==> src/rtl/program_loader_pkg.sv <==
// Shared definitions for the program loader: FSM encoding, header/checksum field
// widths and the running-checksum helper.
package program_loader_pkg;

    localparam int BYTE_W = 8;
    localparam int LEN_W  = 16;
    localparam int CSUM_W = 8;

    typedef enum logic [2:0] {
        ST_IDLE    = 3'd0,
        ST_LEN_HI  = 3'd1,
        ST_LEN_LO  = 3'd2,
        ST_DATA_HI = 3'd3,
        ST_DATA_LO = 3'd4,
        ST_CHECK   = 3'd5,
        ST_DONE    = 3'd6,
        ST_ERR     = 3'd7
    } state_e;

    function automatic logic [CSUM_W-1:0] csum_next(input logic [CSUM_W-1:0] csum,
                                                    input logic [BYTE_W-1:0] data_byte);
        return csum ^ data_byte;
    endfunction

endpackage

==> src/rtl/program_loader_if.sv <==
// Byte-stream input, instruction-memory write port and session status of the loader.
interface program_loader_if
    import program_loader_pkg::*;
#(
    parameter int DATA_W = 16,
    parameter int ADDR_W = 32
);
    logic              start;
    logic              in_valid;
    logic [BYTE_W-1:0] in_data;
    logic              in_ready;
    logic              wr_en;
    logic [ADDR_W-1:0] wr_addr;
    logic [DATA_W-1:0] wr_data;
    logic              busy;
    logic              done;
    logic              error;

    modport master (
        output start, in_valid, in_data,
        input  in_ready, wr_en, wr_addr, wr_data, busy, done, error
    );

    modport slave (
        input  start, in_valid, in_data,
        output in_ready, wr_en, wr_addr, wr_data, busy, done, error
    );

endinterface

==> src/rtl/program_loader.sv <==
// Serial program loader: parses length / words / XOR checksum from a byte stream
// and writes each word into instruction memory one cycle after its low byte.
module program_loader
    import program_loader_pkg::*;
#(
    parameter int DATA_W    = 16,
    parameter int ADDR_W    = 32,
    parameter int MEM_DEPTH = 1024
) (
    input  logic             clk,
    input  logic             rst,
    program_loader_if.slave  bus
);

    localparam logic [LEN_W:0] DEPTH_L = (LEN_W + 1)'(MEM_DEPTH);

    state_e              state_q, state_d;
    logic [LEN_W-1:0]    len_q, len_d;
    logic [BYTE_W-1:0]   hi_q, hi_d;
    logic [ADDR_W-1:0]   addr_q, addr_d;
    logic [CSUM_W-1:0]   csum_q, csum_d;
    logic                wr_en_q, wr_en_d;
    logic [ADDR_W-1:0]   wr_addr_q, wr_addr_d;
    logic [DATA_W-1:0]   wr_data_q, wr_data_d;
    logic                busy_q, busy_d;
    logic                done_q, done_d;
    logic                error_q, error_d;

    logic                in_ready_s;
    logic                xfer_s;
    logic                can_start_s;
    logic [LEN_W-1:0]    len_s;
    logic [ADDR_W-1:0]   addr_next_s;

    assign in_ready_s  = (state_q == ST_LEN_HI)  || (state_q == ST_LEN_LO) ||
                         (state_q == ST_DATA_HI) || (state_q == ST_DATA_LO) ||
                         (state_q == ST_CHECK);
    assign xfer_s      = bus.in_valid && in_ready_s;
    assign can_start_s = (state_q == ST_IDLE) || (state_q == ST_DONE) || (state_q == ST_ERR);
    assign addr_next_s = addr_q + ADDR_W'(1);

    // Next-state and datapath decode; a byte only moves state when it is accepted.
    always_comb begin
        state_d   = state_q;
        len_d     = len_q;
        hi_d      = hi_q;
        addr_d    = addr_q;
        csum_d    = csum_q;
        wr_en_d   = 1'b0;
        wr_addr_d = wr_addr_q;
        wr_data_d = wr_data_q;
        done_d    = done_q;
        error_d   = error_q;
        len_s     = {hi_q, bus.in_data};

        if (bus.start && can_start_s) begin
            state_d = ST_LEN_HI;
            done_d  = 1'b0;
            error_d = 1'b0;
            addr_d  = {ADDR_W{1'b0}};
            csum_d  = {CSUM_W{1'b0}};
        end else if (xfer_s) begin
            case (state_q)
                ST_LEN_HI: begin
                    hi_d    = bus.in_data;
                    state_d = ST_LEN_LO;
                end
                ST_LEN_LO: begin
                    len_d = len_s;
                    if ({1'b0, len_s} > DEPTH_L) begin
                        state_d = ST_ERR;
                        error_d = 1'b1;
                    end else if (len_s == {LEN_W{1'b0}}) begin
                        state_d = ST_CHECK;
                    end else begin
                        state_d = ST_DATA_HI;
                    end
                end
                ST_DATA_HI: begin
                    hi_d    = bus.in_data;
                    csum_d  = csum_next(csum_q, bus.in_data);
                    state_d = ST_DATA_LO;
                end
                ST_DATA_LO: begin
                    csum_d    = csum_next(csum_q, bus.in_data);
                    wr_en_d   = 1'b1;
                    wr_addr_d = addr_q;
                    wr_data_d = DATA_W'({hi_q, bus.in_data});
                    addr_d    = addr_next_s;
                    if (addr_next_s == ADDR_W'(len_q)) begin
                        state_d = ST_CHECK;
                    end else begin
                        state_d = ST_DATA_HI;
                    end
                end
                ST_CHECK: begin
                    if (bus.in_data == csum_q) begin
                        state_d = ST_DONE;
                        done_d  = 1'b1;
                    end else begin
                        state_d = ST_ERR;
                        error_d = 1'b1;
                    end
                end
                default: begin
                    state_d = state_q;
                end
            endcase
        end else begin
            state_d = state_q;
        end

        busy_d = !((state_d == ST_IDLE) || (state_d == ST_DONE) || (state_d == ST_ERR));
    end

    // State and output registers; rst aborts any session immediately.
    always_ff @(posedge clk or posedge rst) begin
        if (rst) begin
            state_q   <= ST_IDLE;
            len_q     <= {LEN_W{1'b0}};
            hi_q      <= {BYTE_W{1'b0}};
            addr_q    <= {ADDR_W{1'b0}};
            csum_q    <= {CSUM_W{1'b0}};
            wr_en_q   <= 1'b0;
            wr_addr_q <= {ADDR_W{1'b0}};
            wr_data_q <= {DATA_W{1'b0}};
            busy_q    <= 1'b0;
            done_q    <= 1'b0;
            error_q   <= 1'b0;
        end else begin
            state_q   <= state_d;
            len_q     <= len_d;
            hi_q      <= hi_d;
            addr_q    <= addr_d;
            csum_q    <= csum_d;
            wr_en_q   <= wr_en_d;
            wr_addr_q <= wr_addr_d;
            wr_data_q <= wr_data_d;
            busy_q    <= busy_d;
            done_q    <= done_d;
            error_q   <= error_d;
        end
    end

    assign bus.in_ready = in_ready_s;
    assign bus.wr_en    = wr_en_q;
    assign bus.wr_addr  = wr_addr_q;
    assign bus.wr_data  = wr_data_q;
    assign bus.busy     = busy_q;
    assign bus.done     = done_q;
    assign bus.error    = error_q;

endmodule

==> src/flat_wrapper.sv <==
// flat-port wrapper written by rule: the top's interface ports become plain ports
module program_loader_flat import program_loader_pkg::*;
#(
    parameter int DATA_W    = 16,
    parameter int ADDR_W    = 32,
    parameter int MEM_DEPTH = 1024
)
  (clk, rst, bus_start, bus_in_valid, bus_in_data, bus_in_ready, bus_wr_en, bus_wr_addr, bus_wr_data, bus_busy, bus_done, bus_error);
  program_loader_if #(.DATA_W(DATA_W), .ADDR_W(ADDR_W)) bus_i ();
  input  logic clk;
  input  logic rst;
  input wire logic [$bits(bus_i.start)-1:0] bus_start;
  input wire logic [$bits(bus_i.in_valid)-1:0] bus_in_valid;
  input wire logic [$bits(bus_i.in_data)-1:0] bus_in_data;
  output wire logic [$bits(bus_i.in_ready)-1:0] bus_in_ready;
  output wire logic [$bits(bus_i.wr_en)-1:0] bus_wr_en;
  output wire logic [$bits(bus_i.wr_addr)-1:0] bus_wr_addr;
  output wire logic [$bits(bus_i.wr_data)-1:0] bus_wr_data;
  output wire logic [$bits(bus_i.busy)-1:0] bus_busy;
  output wire logic [$bits(bus_i.done)-1:0] bus_done;
  output wire logic [$bits(bus_i.error)-1:0] bus_error;
  assign bus_i.start = bus_start;
  assign bus_i.in_valid = bus_in_valid;
  assign bus_i.in_data = bus_in_data;
  assign bus_in_ready = bus_i.in_ready;
  assign bus_wr_en = bus_i.wr_en;
  assign bus_wr_addr = bus_i.wr_addr;
  assign bus_wr_data = bus_i.wr_data;
  assign bus_busy = bus_i.busy;
  assign bus_done = bus_i.done;
  assign bus_error = bus_i.error;
  program_loader #(.DATA_W(DATA_W), .ADDR_W(ADDR_W), .MEM_DEPTH(MEM_DEPTH)) u_core (.clk(clk), .rst(rst), .bus(bus_i));
endmodule
==> config.mk <==
export PLATFORM = ihp-sg13g2
export DESIGN_NAME = program_loader_flat
export DESIGN_NICKNAME = d
export VERILOG_FILES = /design/src/rtl/program_loader_pkg.sv /design/src/rtl/program_loader_if.sv /design/src/rtl/program_loader.sv /design/src/flat_wrapper.sv
export SDC_FILE = /design/constraint.sdc
export NUM_CORES = 1
export LEC_CHECK = 0
export BUFFER_PORTS_ARGS = -buffer_cell sg13g2_buf_2
export CAP_MARGIN = 25
export CELL_PAD_IN_SITES_DETAIL_PLACEMENT = 1
export CELL_PAD_IN_SITES_GLOBAL_PLACEMENT = 2
export CORE_ASPECT_RATIO = 1.25
export CORE_MARGIN = 20
export CORE_UTILIZATION = 44
export DETAILED_ROUTE_END_ITERATION = 12
export PLACE_DENSITY = 0.87
export SKIP_CTS_REPAIR_TIMING = 1
export SYNTH_ARGS = -nofsm -noshare
export SYNTH_HDL_FRONTEND = slang
export SYNTH_SLANG_ARGS = --single-unit
==> constraint.sdc <==
create_clock -name clk -period 4.2 [get_ports clk]
set_clock_uncertainty 0.1 [all_clocks]
set_input_delay 0.84 -clock clk [delete_from_list [all_inputs] [get_ports clk]]
set_output_delay 0.84 -clock clk [all_outputs]
set_load 0.01 [all_outputs]
==> qor.csv, run 1 <==
stage,metric,value,unit
die,die_height,218,um
synth,yosys_warnings,1,
power_and_ir_drop,peakVddDrop,0.00249,V
worst_setup_path,rr_startpoint,u_core.addr_q[7],
cts,clk_pin_slew_worst_paths,20,ps
sta,drv_fanout,1,
cts,clock_sinks,119,
route,dr.pass1.iters,4,
sta,layout_min_cycle_time,2260,ps
synth,netlist_area,0.0111,mm2
worst_setup_path,critPathRequiredTime,4340,ps
worst_setup_path,crit_type,reg2reg,
finish,antennaDiodeCount,0,
power_and_ir_drop,powerDensity,330,mW/mm2
finish,finalNonFillerCells,723,
die,start_util,0.451,
global_routing,gr-total-overflow,0,
global_routing,antenna_found_initial,0,
run_status,status,"finished, violations left",
power_and_ir_drop,power_switching,0.942,mW
power_and_ir_drop,power.leakage,748,nW
cts,cts_tree,done,
die,rows,46,
finish,fin_nets,728,
power_and_ir_drop,clockPowerShare,0.366,
global_routing,grt_pass1_vias,5057,
worst_setup_path,crit_path_start_kind,flip-flop,
worst_setup_path,cp_max_fo,8,
power_and_ir_drop,seq_power_share,0.469,
placed_design,dp_slack,1620,ps
synth,ys_types,32,
sta,tns,0,ps
cts,cts_made_buffers,49,
die,die_w,182,um
route,drtIter0Drc,206,
hold_path,hp-start,u_core.bus.done,
global_routing,grt_first_pass_wirelength,35200,um
synth,synth_seq_cells,119,
sta,setup_ws,1940,ps
route,routed_via_density,6.63,
placed_design,dp_hpwl,16300,um
power_and_ir_drop,p_sw_frac,0.219,
die,core_region_area,0.0246,mm2
global_routing,grt_usage,0.0766,
placed_design,port_buffers,64,
power_and_ir_drop,power,4.31,mW
worst_setup_path,cp-end-kind,flip-flop,
finish,area_growth,17.6,%
cts,cts.path.max_buffers,3,
cts,htreeDepth,5,
sta,fmax,442,MHz
route,drc,0,
route,drt.antenna.violating_nets,0,
placed_design,place_inst,665,
synth,synth_area_per_cell,18.3,um2
sta,rsz0062_at_grt,false,
sta,hold_viol,0,
sta,finalCritPeriodShare,0.538,
worst_setup_path,worstPathArrival,2400,ps
cts,clk_latency,370,ps
worst_setup_path,ff2ff_setup_slack,1940,ps
run_status,failed_checks,fanout limit,
route,routed_wl,22300,um
sta,tightest_slew,417,ps
route,wire_per_inst,30.8,um
finish,drive_gt1_frac,0.166,
finish,most-common-layout-cells,"dfrbpq_1, o21ai_1, mux2_1",
die,ioPinCount,65,
hold_path,hold_class,reg2reg,
sta,relSlewSlack,0.834,
synth,synth-seq-area-share,0.525,
power_and_ir_drop,p_int,3.37,mW
global_routing,grt_max_degree,17,
route,vias,4795,
synth,synthesis.nets,618,
cts,clockRootBuffer,buf_8,
finish,mostFrequentLayoutCell,dfrbpq_1,
sta,slew_violations,0,
worst_setup_path,cp-startpoint,u_core.addr_q[7],
die,die-area,0.0396,mm2
job,maxCapViolations,0,
sta,finalSetupViolCount,0,
die,well_tap_count,0,
synth,synthCells,606,
placed_design,place.gp.congestion,0.513,
power_and_ir_drop,combPwrFrac,0.165,
cell usage after synthesis (all sizes together):
library cell	n	area, um2
a21o	8	102
a21oi	20	181
a221oi	1	14.5
a22oi	4	43.4
and2	9	81.6
and3	3	38.1
and4	6	87.1
buf	60	577
dfrbpq	119	5830
inv	17	92.5
mux2	73	1320
nand2	58	421
nand2b	8	72.6
nand3	25	227
nand3b	3	38.1
nand4	11	120
nor2	36	261
nor2b	3	27.2
nor3	12	116
nor4	15	196
o21ai	76	689
or2	1	9.07
or3	1	12.7
or4	3	43.5
xnor2	13	189
xor2	21	305
per-stage QoR:
step           cell area [um2]  hold WS (ps)   util
2_1_floorplan            11100           187      -
3_3_place_gp             11500           170  0.467
3_5_place_dp             11500           180  0.467
4_1_cts                  13100           187  0.530
5_1_grt                  13100           210  0.530
6_report                 13100           183  0.530
path summary, 6_finish.rpt:
check,endpoint,cells past startpoint
worst max-delay path,u_core.state_q[2],9
worst min-delay path,u_core.bus.done,2
max in group asynchronous,u_core.bus.wr_addr[9],6
min in group asynchronous,u_core.addr_q[31],2
worst min register to register,u_core.bus.done,2
worst max register to register,u_core.state_q[2],9
critical path, cell delays in order (launching register included):
cell and delay (ps):
dfrbpq_1 250, nand3_1 390, or4_1 320, buf_1 160
buf_1 170, nor2_1 120, mux2_1 130, and4_1 200
nand4_1 180, a21oi_1 110
metal layers:
| metal | vias up | track usage | wire length [um] |
|---|---|---|---|
| Metal3 | 79 | 0.108 | 8960 |
| Metal4 | 2 | 0 | 537 |
| Metal5 | - | 0 | 6 |
| Metal2 | 2288 | 0.210 | 12800 |
| Metal1 | 2426 | - | - |
final cells by class:
| cell class | count | area, um2 |
|---|---|---|
| clock buffer | 49 | 1500 |
| clock inverter | 9 | 49.0 |
| fill | 1565 | 11600 |
| inverter | 17 | 92.5 |
| multi-input combinational | 410 | 4600 |
| sequential | 119 | 5830 |
| timing repair buffer | 119 | 982 |
power by group through the flow:
stage          logic (mW)  registers [mW]  clock network, mW
6_report            0.710            2.02               1.58
5_1_grt             0.784            2.05               1.65
4_1_cts             0.717            2.03               1.59
3_5_place_dp        0.709            2.03                  0
3_3_place_gp        0.684            2.03                  0
2_1_floorplan       0.498            2.01                  0
registers in the layout, indices dropped and copies added (netlist names):
name and flops:
u_core.hi_q 8, u_core.addr_q 32, u_core.bus.wr_en 1, u_core.len_q 16, u_core.bus.error 1, u_core.csum_q 8
u_core.bus.wr_addr 32, u_core.state_q 3, u_core.bus.wr_data 16, u_core.bus.done 1, u_core.bus.busy 1
logic make-up after synthesis:
group                  Yosys count  share of synthesized area
multiplexers                    73                      0.119
AO/OA/AOI/OAI                  109                     0.0928
XOR/XNOR                        34                     0.0445
AND/OR/NAND/NOR                194                      0.158
buffers and inverters           77                     0.0603
flip-flops                     119                      0.525
No activity file was read; power rests on OpenSTA's default activity.
==> inputs of run 2 (changes only) <==
- ABC_AREA: default -> 1
- CORE_UTILIZATION: 44 -> 35
- PLACE_DENSITY: 0.87 -> 0.77
- clock period: 4.2 -> 2 ns (I/O delays scaled with it)
==> qor.csv, run 2 <==
stage,metric,value,unit,change
power_and_ir_drop,combPwrFrac,0.161,,was 0.165
die,start_util,0.359,,was 0.451
cts,cts_tree,done,,unchanged
cts,htreeDepth,5,,unchanged
finish,antennaDiodeCount,0,,unchanged
power_and_ir_drop,peakVddDrop,0.00807,V,was 0.00249 V
global_routing,gr-total-overflow,0,,unchanged
die,core_region_area,0.0281,mm2,was 0.0246 mm2
finish,fin_nets,864,,was 728
worst_setup_path,r2r.worst_path.cells,25,,was 9
sta,relSlewSlack,0.868,,was 0.834
route,wire_per_inst,25.6,um,was 30.8 um
synth,synth_area_per_cell,16.4,um2,was 18.3 um2
finish,drive_gt1_frac,0.180,,was 0.166
sta,setup_ws,-886,ps,was 1940 ps
global_routing,grt_first_pass_wirelength,34900,um,was 35200 um
power_and_ir_drop,power.leakage,937,nW,was 748 nW
die,die_height,230,um,was 218 um
power_and_ir_drop,seq_power_share,0.470,,was 0.469
die,die-area,0.0441,mm2,was 0.0396 mm2
cts,cts.path.max_buffers,3,,unchanged
route,routed_wl,22000,um,was 22300 um
synth,ys_top_cells_by_area,"dfrbpq_1, o21ai_1, nand2_1",,"was dfrbpq_1, mux2_1, o21ai_1"
synth,synthCells,615,,was 606
route,drc,0,,unchanged
sta,tns,-6020,ps,was 0 ps
power_and_ir_drop,clockPowerShare,0.370,,was 0.366
finish,multiInputGateArea,0.00368,mm2,was 0.00460 mm2
finish,most-common-layout-cells,"buf_1, nand2_1, dfrbpq_1",,"was dfrbpq_1, o21ai_1, mux2_1"
power_and_ir_drop,p_sw_frac,0.227,,was 0.219
cts,clk_latency,370,ps,about the same
die,ioPinCount,65,,unchanged
synth,yosys_warnings,1,,unchanged
placed_design,port_buffers,64,,unchanged
hold_path,hold_depth,2,,unchanged
worst_setup_path,cp-end-kind,flip-flop,,unchanged
finish,regArea,0.00583,mm2,about the same
worst_setup_path,cp_max_fo,4,,was 8
sta,hold_viol,0,,unchanged
power_and_ir_drop,powerDensity,681,mW/mm2,was 330 mW/mm2
worst_setup_path,crit_type,reg2reg,,unchanged
global_routing,antenna_found_initial,0,,unchanged
synth,synth-seq-area-share,0.577,,was 0.525
global_routing,grt_usage,0.0693,,was 0.0766
finish,mostFrequentLayoutCell,buf_1,,was dfrbpq_1
synth,synth.top_cell.area_share,0.577,,was 0.525
sta,hold_ws,185,ps,was 183 ps
sta,rsz0062_at_grt,true,,was false
cts,cts_made_buffers,49,,unchanged
placed_design,place.gp.congestion,0.508,,was 0.513
sta,drv_fanout,1,,unchanged
worst_setup_path,crit_path_start_kind,flip-flop,,unchanged
placed_design,dp_hpwl,16500,um,was 16300 um
synth,synth_seq_cells,119,,unchanged
job,maxCapViolations,0,,unchanged
die,die_w,192,um,was 182 um
sta,finalSetupViolCount,15,,was 0
power_and_ir_drop,p_int,6.95,mW,was 3.37 mW
run_status,failed_checks,"fanout limit, setup timing",,was fanout limit
finish,fill_cells,1943,,was 1565
worst_setup_path,critPathRequiredTime,2150,ps,was 4340 ps
sta,fmax,346,MHz,was 442 MHz
run_status,status,"finished, violations left",,unchanged
synth,ys_types,26,,was 32
sta,slew_violations,0,,unchanged
synth,yosysMostFrequentCell,nand2_1,,was dfrbpq_1
route,drtIter0Drc,186,,was 206
synth,netlist_top_cells_count,"nand2_1, dfrbpq_1, o21ai_1",,"was dfrbpq_1, o21ai_1, mux2_1"
synth,synth_top_flop_cell,dfrbpq_1,,unchanged
sta,finalCritPeriodShare,1.44,,was 0.538
cts,clock_sinks,119,,unchanged
die,well_tap_count,0,,unchanged
cts,clk_pin_slew_worst_paths,20,ps,about the same
global_routing,grt_max_degree,17,,unchanged
worst_setup_path,worstPathArrival,3030,ps,was 2400 ps
route,drt.antenna.violating_nets,0,,unchanged
finish,area_growth,30.7,%,was 17.6%
worst_setup_path,ff2ff_setup_slack,-890,ps,was 1940 ps
hold_path,hold_class,reg2reg,,unchanged
route,dr.pass1.iters,4,,unchanged
route,vias,4917,,was 4795
synth,synth_top_cell_by_area,dfrbpq_1,,unchanged
worst_setup_path,cpPeakStageDelay,190,ps,was 390 ps
sta,layout_min_cycle_time,2890,ps,was 2260 ps
cts,clockRootBuffer,buf_8,,unchanged
worst_setup_path,slowest_stage,dfrbpq_1,,was nand3_1
route,routed_via_density,5.72,,was 6.63
die,rows,49,,was 46
global_routing,grt_pass1_vias,5291,,was 5057
power_and_ir_drop,power_switching,2.04,mW,was 0.942 mW
synth,synthesis.nets,627,,was 618
synth,netlist_area,0.0101,mm2,was 0.0111 mm2
sta,tightest_slew,330,ps,was 417 ps
[run 2: cell count changes after synthesis, moves of 10 or more]
cell     previous run  this run
mux2_1             73         4
o21ai_1            76       115
inv_1              17        69
nand2_1            58       141
xnor2_1            13        29
nor2_1             36        22
a21oi_1            20         6
xor2_1             21        10
buf_1              38        28
nor4_1             12         1
[run 2: kinds of logic after synthesis]
logic type / after synthesis / synth area share
xor+xnor: 39 / 0.0561
buf+inv: 100 / 0.0613
mux: 4 / 0.00719
compound gates: 124 / 0.112
flops: 119 / 0.577
simple gates: 229 / 0.186
[run 2: stage by stage]
stage | power, mW | cell area [um2] | cells | setup slack (ps) | utilization
3_5_place_dp | 5.71 | 11500 | 791 | -843 | 0.409
6_report | 8.99 | 13200 | 859 | -886 | 0.470
2_1_floorplan | 5.11 | 10100 | 615 | -1170 | -
5_1_grt | 9.42 | 13200 | 859 | -1180 | 0.470
4_1_cts | 9.07 | 13100 | 849 | -928 | 0.465
3_3_place_gp | 5.63 | 11500 | 791 | -772 | 0.409
[run 2: per-layer routing]
metal / vias to the layer above / GRT usage / wire length, um
Metal1: 2577 / - / -
Metal5: - / 0 / 0
Metal3: 80 / 0.103 / 9100
Metal2: 2260 / 0.183 / 12400
Metal4: 0 / 0 / 446
[run 2: critical path, delay by kind of cell (launching register included)]
family,cells,cell delay (ps)
flops,1,190
simple gates,23,2260
buf+inv,2,220
[run 2: power groups by stage]
stage | combinational (mW) | sequential (mW) | clock, mW
finish | 1.44 | 4.22 | 3.32
global route | 1.66 | 4.27 | 3.50
CTS | 1.47 | 4.23 | 3.37
detailed placement | 1.45 | 4.25 | 0
global placement | 1.39 | 4.23 | 0
floorplan | 0.897 | 4.22 | 0
[run 2: cell type report]
| cell class | count | area share |
|---|---|---|
| sequential | 119 | 0.442 |
| multi-input combinational | 396 | 0.279 |
| timing repair buffer | 216 | 0.132 |
| clock buffer | 49 | 0.114 |
| inverter | 70 | 0.0296 |
| clock inverter | 9 | 0.00371 |
[run 2: worst paths after layout]
| path | from | endpoint |
|---|---|---|
| hold / removal | u_core.bus.done | u_core.bus.done |
| min in group asynchronous | rst | u_core.csum_q[6] |
| setup / recovery | u_core.addr_q[0] | u_core.bus.busy |
| setup reg to reg | u_core.addr_q[0] | u_core.bus.busy |
| max in group asynchronous | rst | u_core.bus.wr_addr[30] |
| hold reg to reg | u_core.bus.done | u_core.bus.done |
==> inputs of run 3 (changes only) <==
- MAX_ROUTING_LAYER: default -> Metal4
==> qor.csv, run 3 (same netlist as run 2, synthesis figures left out) <==
stage,metric,value,unit,change
run_status,status,"finished, violations left",,unchanged
run_status,failed_checks,"fanout limit, setup timing",,unchanged
sta,rsz0062_at_grt,true,,unchanged
worst_setup_path,cpPeakStageDelay,210,ps,was 190 ps
power_and_ir_drop,clockPowerShare,0.370,,about the same
worst_setup_path,slowest_stage,nand4_1,,was dfrbpq_1
sta,setup_ws,-877,ps,was -886 ps
die,die-area,0.0441,mm2,unchanged
route,wire_per_inst,25.7,um,was 25.6 um
die,rows,49,,unchanged
worst_setup_path,cp-startpoint,u_core.addr_q[0],,unchanged
worst_setup_path,r2r-end,u_core.bus.busy,,unchanged
worst_setup_path,crit_top_cell,nor3_2,,
job,maxCapViolations,0,,unchanged
route,drc,0,,unchanged
placed_design,place.gp.congestion,0.631,,was 0.508
hold_path,hold_class,reg2reg,,unchanged
global_routing,antenna_found_initial,0,,unchanged
worst_setup_path,crit_chain,"nand2_2, nor3_2, nand4_1, nor3_2, nand4_1, nor3_2, nand4_1, nor3_2, nand4_1, nor3_2, nand3_1, buf_4, nor3_2, nand4_1, xnor2_1, nand3_1, nand2b_1, nand2_2, nand2_2, nand2b_2, nand2_2, nand2_2",,
global_routing,grt_max_degree,17,,unchanged
placed_design,place_area,0.0115,mm2,unchanged
power_and_ir_drop,peakVddDrop,0.00813,V,was 0.00807 V
finish,fin_nets,865,,was 864
worst_setup_path,worstPathArrival,3030,ps,about the same
route,routed_via_density,5.71,,was 5.72
sta,slew_violations,0,,unchanged
sta,finalSetupViolCount,15,,unchanged
cts,clockRootBuffer,buf_8,,unchanged
cts,clk_pin_slew_worst_paths,20,ps,about the same
worst_setup_path,crit_path_start_kind,flip-flop,,unchanged
finish,final_core_util,0.470,,about the same
sta,finalCritPeriodShare,1.44,,about the same
die,die_height,230,um,unchanged
cts,clk_latency,370,ps,about the same
worst_setup_path,r2r.worst_path.cells,22,,was 25
placed_design,port_buffers,64,,unchanged
finish,area_growth,30.8,%,was 30.7%
power_and_ir_drop,seq_power_share,0.469,,was 0.470
worst_setup_path,crit_end,u_core.bus.busy,,unchanged
route,drt.antenna.violating_nets,0,,unchanged
die,die_w,192,um,unchanged
global_routing,grt_usage,0.0965,,was 0.0693
power_and_ir_drop,powerDensity,682,mW/mm2,was 681 mW/mm2
power_and_ir_drop,combPwrFrac,0.161,,about the same
global_routing,grt_pass1_vias,5321,,was 5291
worst_setup_path,cp-end-kind,flip-flop,,unchanged
route,dr.pass1.iters,4,,unchanged
finish,regArea,0.00583,mm2,unchanged
power_and_ir_drop,p_int,6.95,mW,about the same
cts,cts_made_buffers,49,,unchanged
die,core_region_area,0.0281,mm2,unchanged
worst_setup_path,critPathRequiredTime,2150,ps,about the same
finish,fill_cells,1948,,was 1943
finish,multiInputGateArea,0.00368,mm2,unchanged
finish,mostFrequentLayoutCell,buf_1,,unchanged
cts,htreeDepth,5,,unchanged
cts,cts.path.max_buffers,3,,unchanged
worst_setup_path,ff2ff_setup_slack,-880,ps,was -890 ps
finish,most-common-layout-cells,"buf_1, nand2_1, dfrbpq_1",,unchanged
cts,cts_tree,done,,unchanged
sta,hold_viol,0,,unchanged
route,drtIter0Drc,192,,was 186
route,vias,4911,,was 4917
finish,final_cell_area,0.0132,mm2,about the same
global_routing,grt_first_pass_wirelength,35000,um,was 34900 um
worst_setup_path,rr_startpoint,u_core.addr_q[0],,unchanged
finish,drive_gt1_frac,0.180,,about the same
route,routed_wl,22100,um,was 22000 um
finish,antennaDiodeCount,0,,unchanged
sta,drv_fanout,1,,unchanged
placed_design,place_inst,791,,unchanged
die,ioPinCount,65,,unchanged
sta,layout_min_cycle_time,2880,ps,was 2890 ps
worst_setup_path,cp_max_fo,4,,unchanged
cts,clock_sinks,119,,unchanged
placed_design,dp_hpwl,16500,um,unchanged
global_routing,gr-total-overflow,0,,unchanged
sta,fmax,348,MHz,was 346 MHz
power_and_ir_drop,power,9.00,mW,was 8.99 mW
worst_setup_path,crit_type,reg2reg,,unchanged
sta,tightest_slew,336,ps,was 330 ps
power_and_ir_drop,power_switching,2.05,mW,was 2.04 mW
die,start_util,0.359,,unchanged
die,well_tap_count,0,,unchanged
sta,relSlewSlack,0.866,,was 0.868
placed_design,dp_slack,-843,ps,unchanged
power_and_ir_drop,p_sw_frac,0.227,,about the same
power_and_ir_drop,power.leakage,936,nW,was 937 nW
finish,finalNonFillerCells,860,,was 859
==> run 3: cell types whose count changed in the layout (fill, tap and decap cells not counted), sizes merged <==
cell / delta
buf: +1
==> run 3: worst max-delay path: cells and delay by family (launching register included) <==
kind	cells	cell delay, ps
buffers and inverters	1	100
and+or+nand+nor	20	2200
xor gates and xnor gates	1	160
DFF	1	190
==> run 3: worst min path at each step <==
| stage | cells past startpoint | endpoint | slack (ps) | from |
|---|---|---|---|---|
| after floorplan | 2 | u_core.addr_q[12] | 170 | u_core.addr_q[12] |
| after global placement | 2 | u_core.bus.wr_addr[12] | 180 | u_core.bus.wr_addr[12] |
| after detailed placement | 2 | u_core.bus.wr_addr[24] | 180 | u_core.bus.wr_addr[24] |
| after CTS | 2 | u_core.bus.wr_addr[24] | 190 | u_core.bus.wr_addr[24] |
| after global routing | 3 | u_core.hi_q[6] | 200 | bus_in_valid |
| final | 2 | u_core.bus.wr_addr[11] | 190 | u_core.bus.wr_addr[11] |
==> run 3: per-layer routing <==
layer	global-route usage	vias to the layer above	wire, um
Metal2	0.182	2283	12700
Metal5	-	-	0
Metal4	0	0	259
Metal3	0.105	46	9160
Metal1	-	2582	-
==> run 3: final cells by class <==
cell class	instances	share of cell area
clock inverters	9	0.00371
multi-input cells	396	0.279
flip-flops and latches	119	0.442
inverters	70	0.0295
repair buffers	217	0.132
clock buffers	49	0.114
==> run 3: stage by stage <==
step                TNS, ps  hold WS (ps)
floorplan             -9470           168
global placement      -4080           177
detailed placement    -5350           182
CTS                   -5990           190
global route          -9760           197
finish                -6090           186
==> run 3: power by group through the flow <==
stage / clock (mW) / combinational (mW) / sequential (mW)
global placement: 0 / 1.39 / 4.23
global route: 3.50 / 1.66 / 4.27
floorplan: 0 / 0.897 / 4.22
detailed placement: 0 / 1.45 / 4.25
CTS: 3.37 / 1.47 / 4.23
finish: 3.33 / 1.45 / 4.22
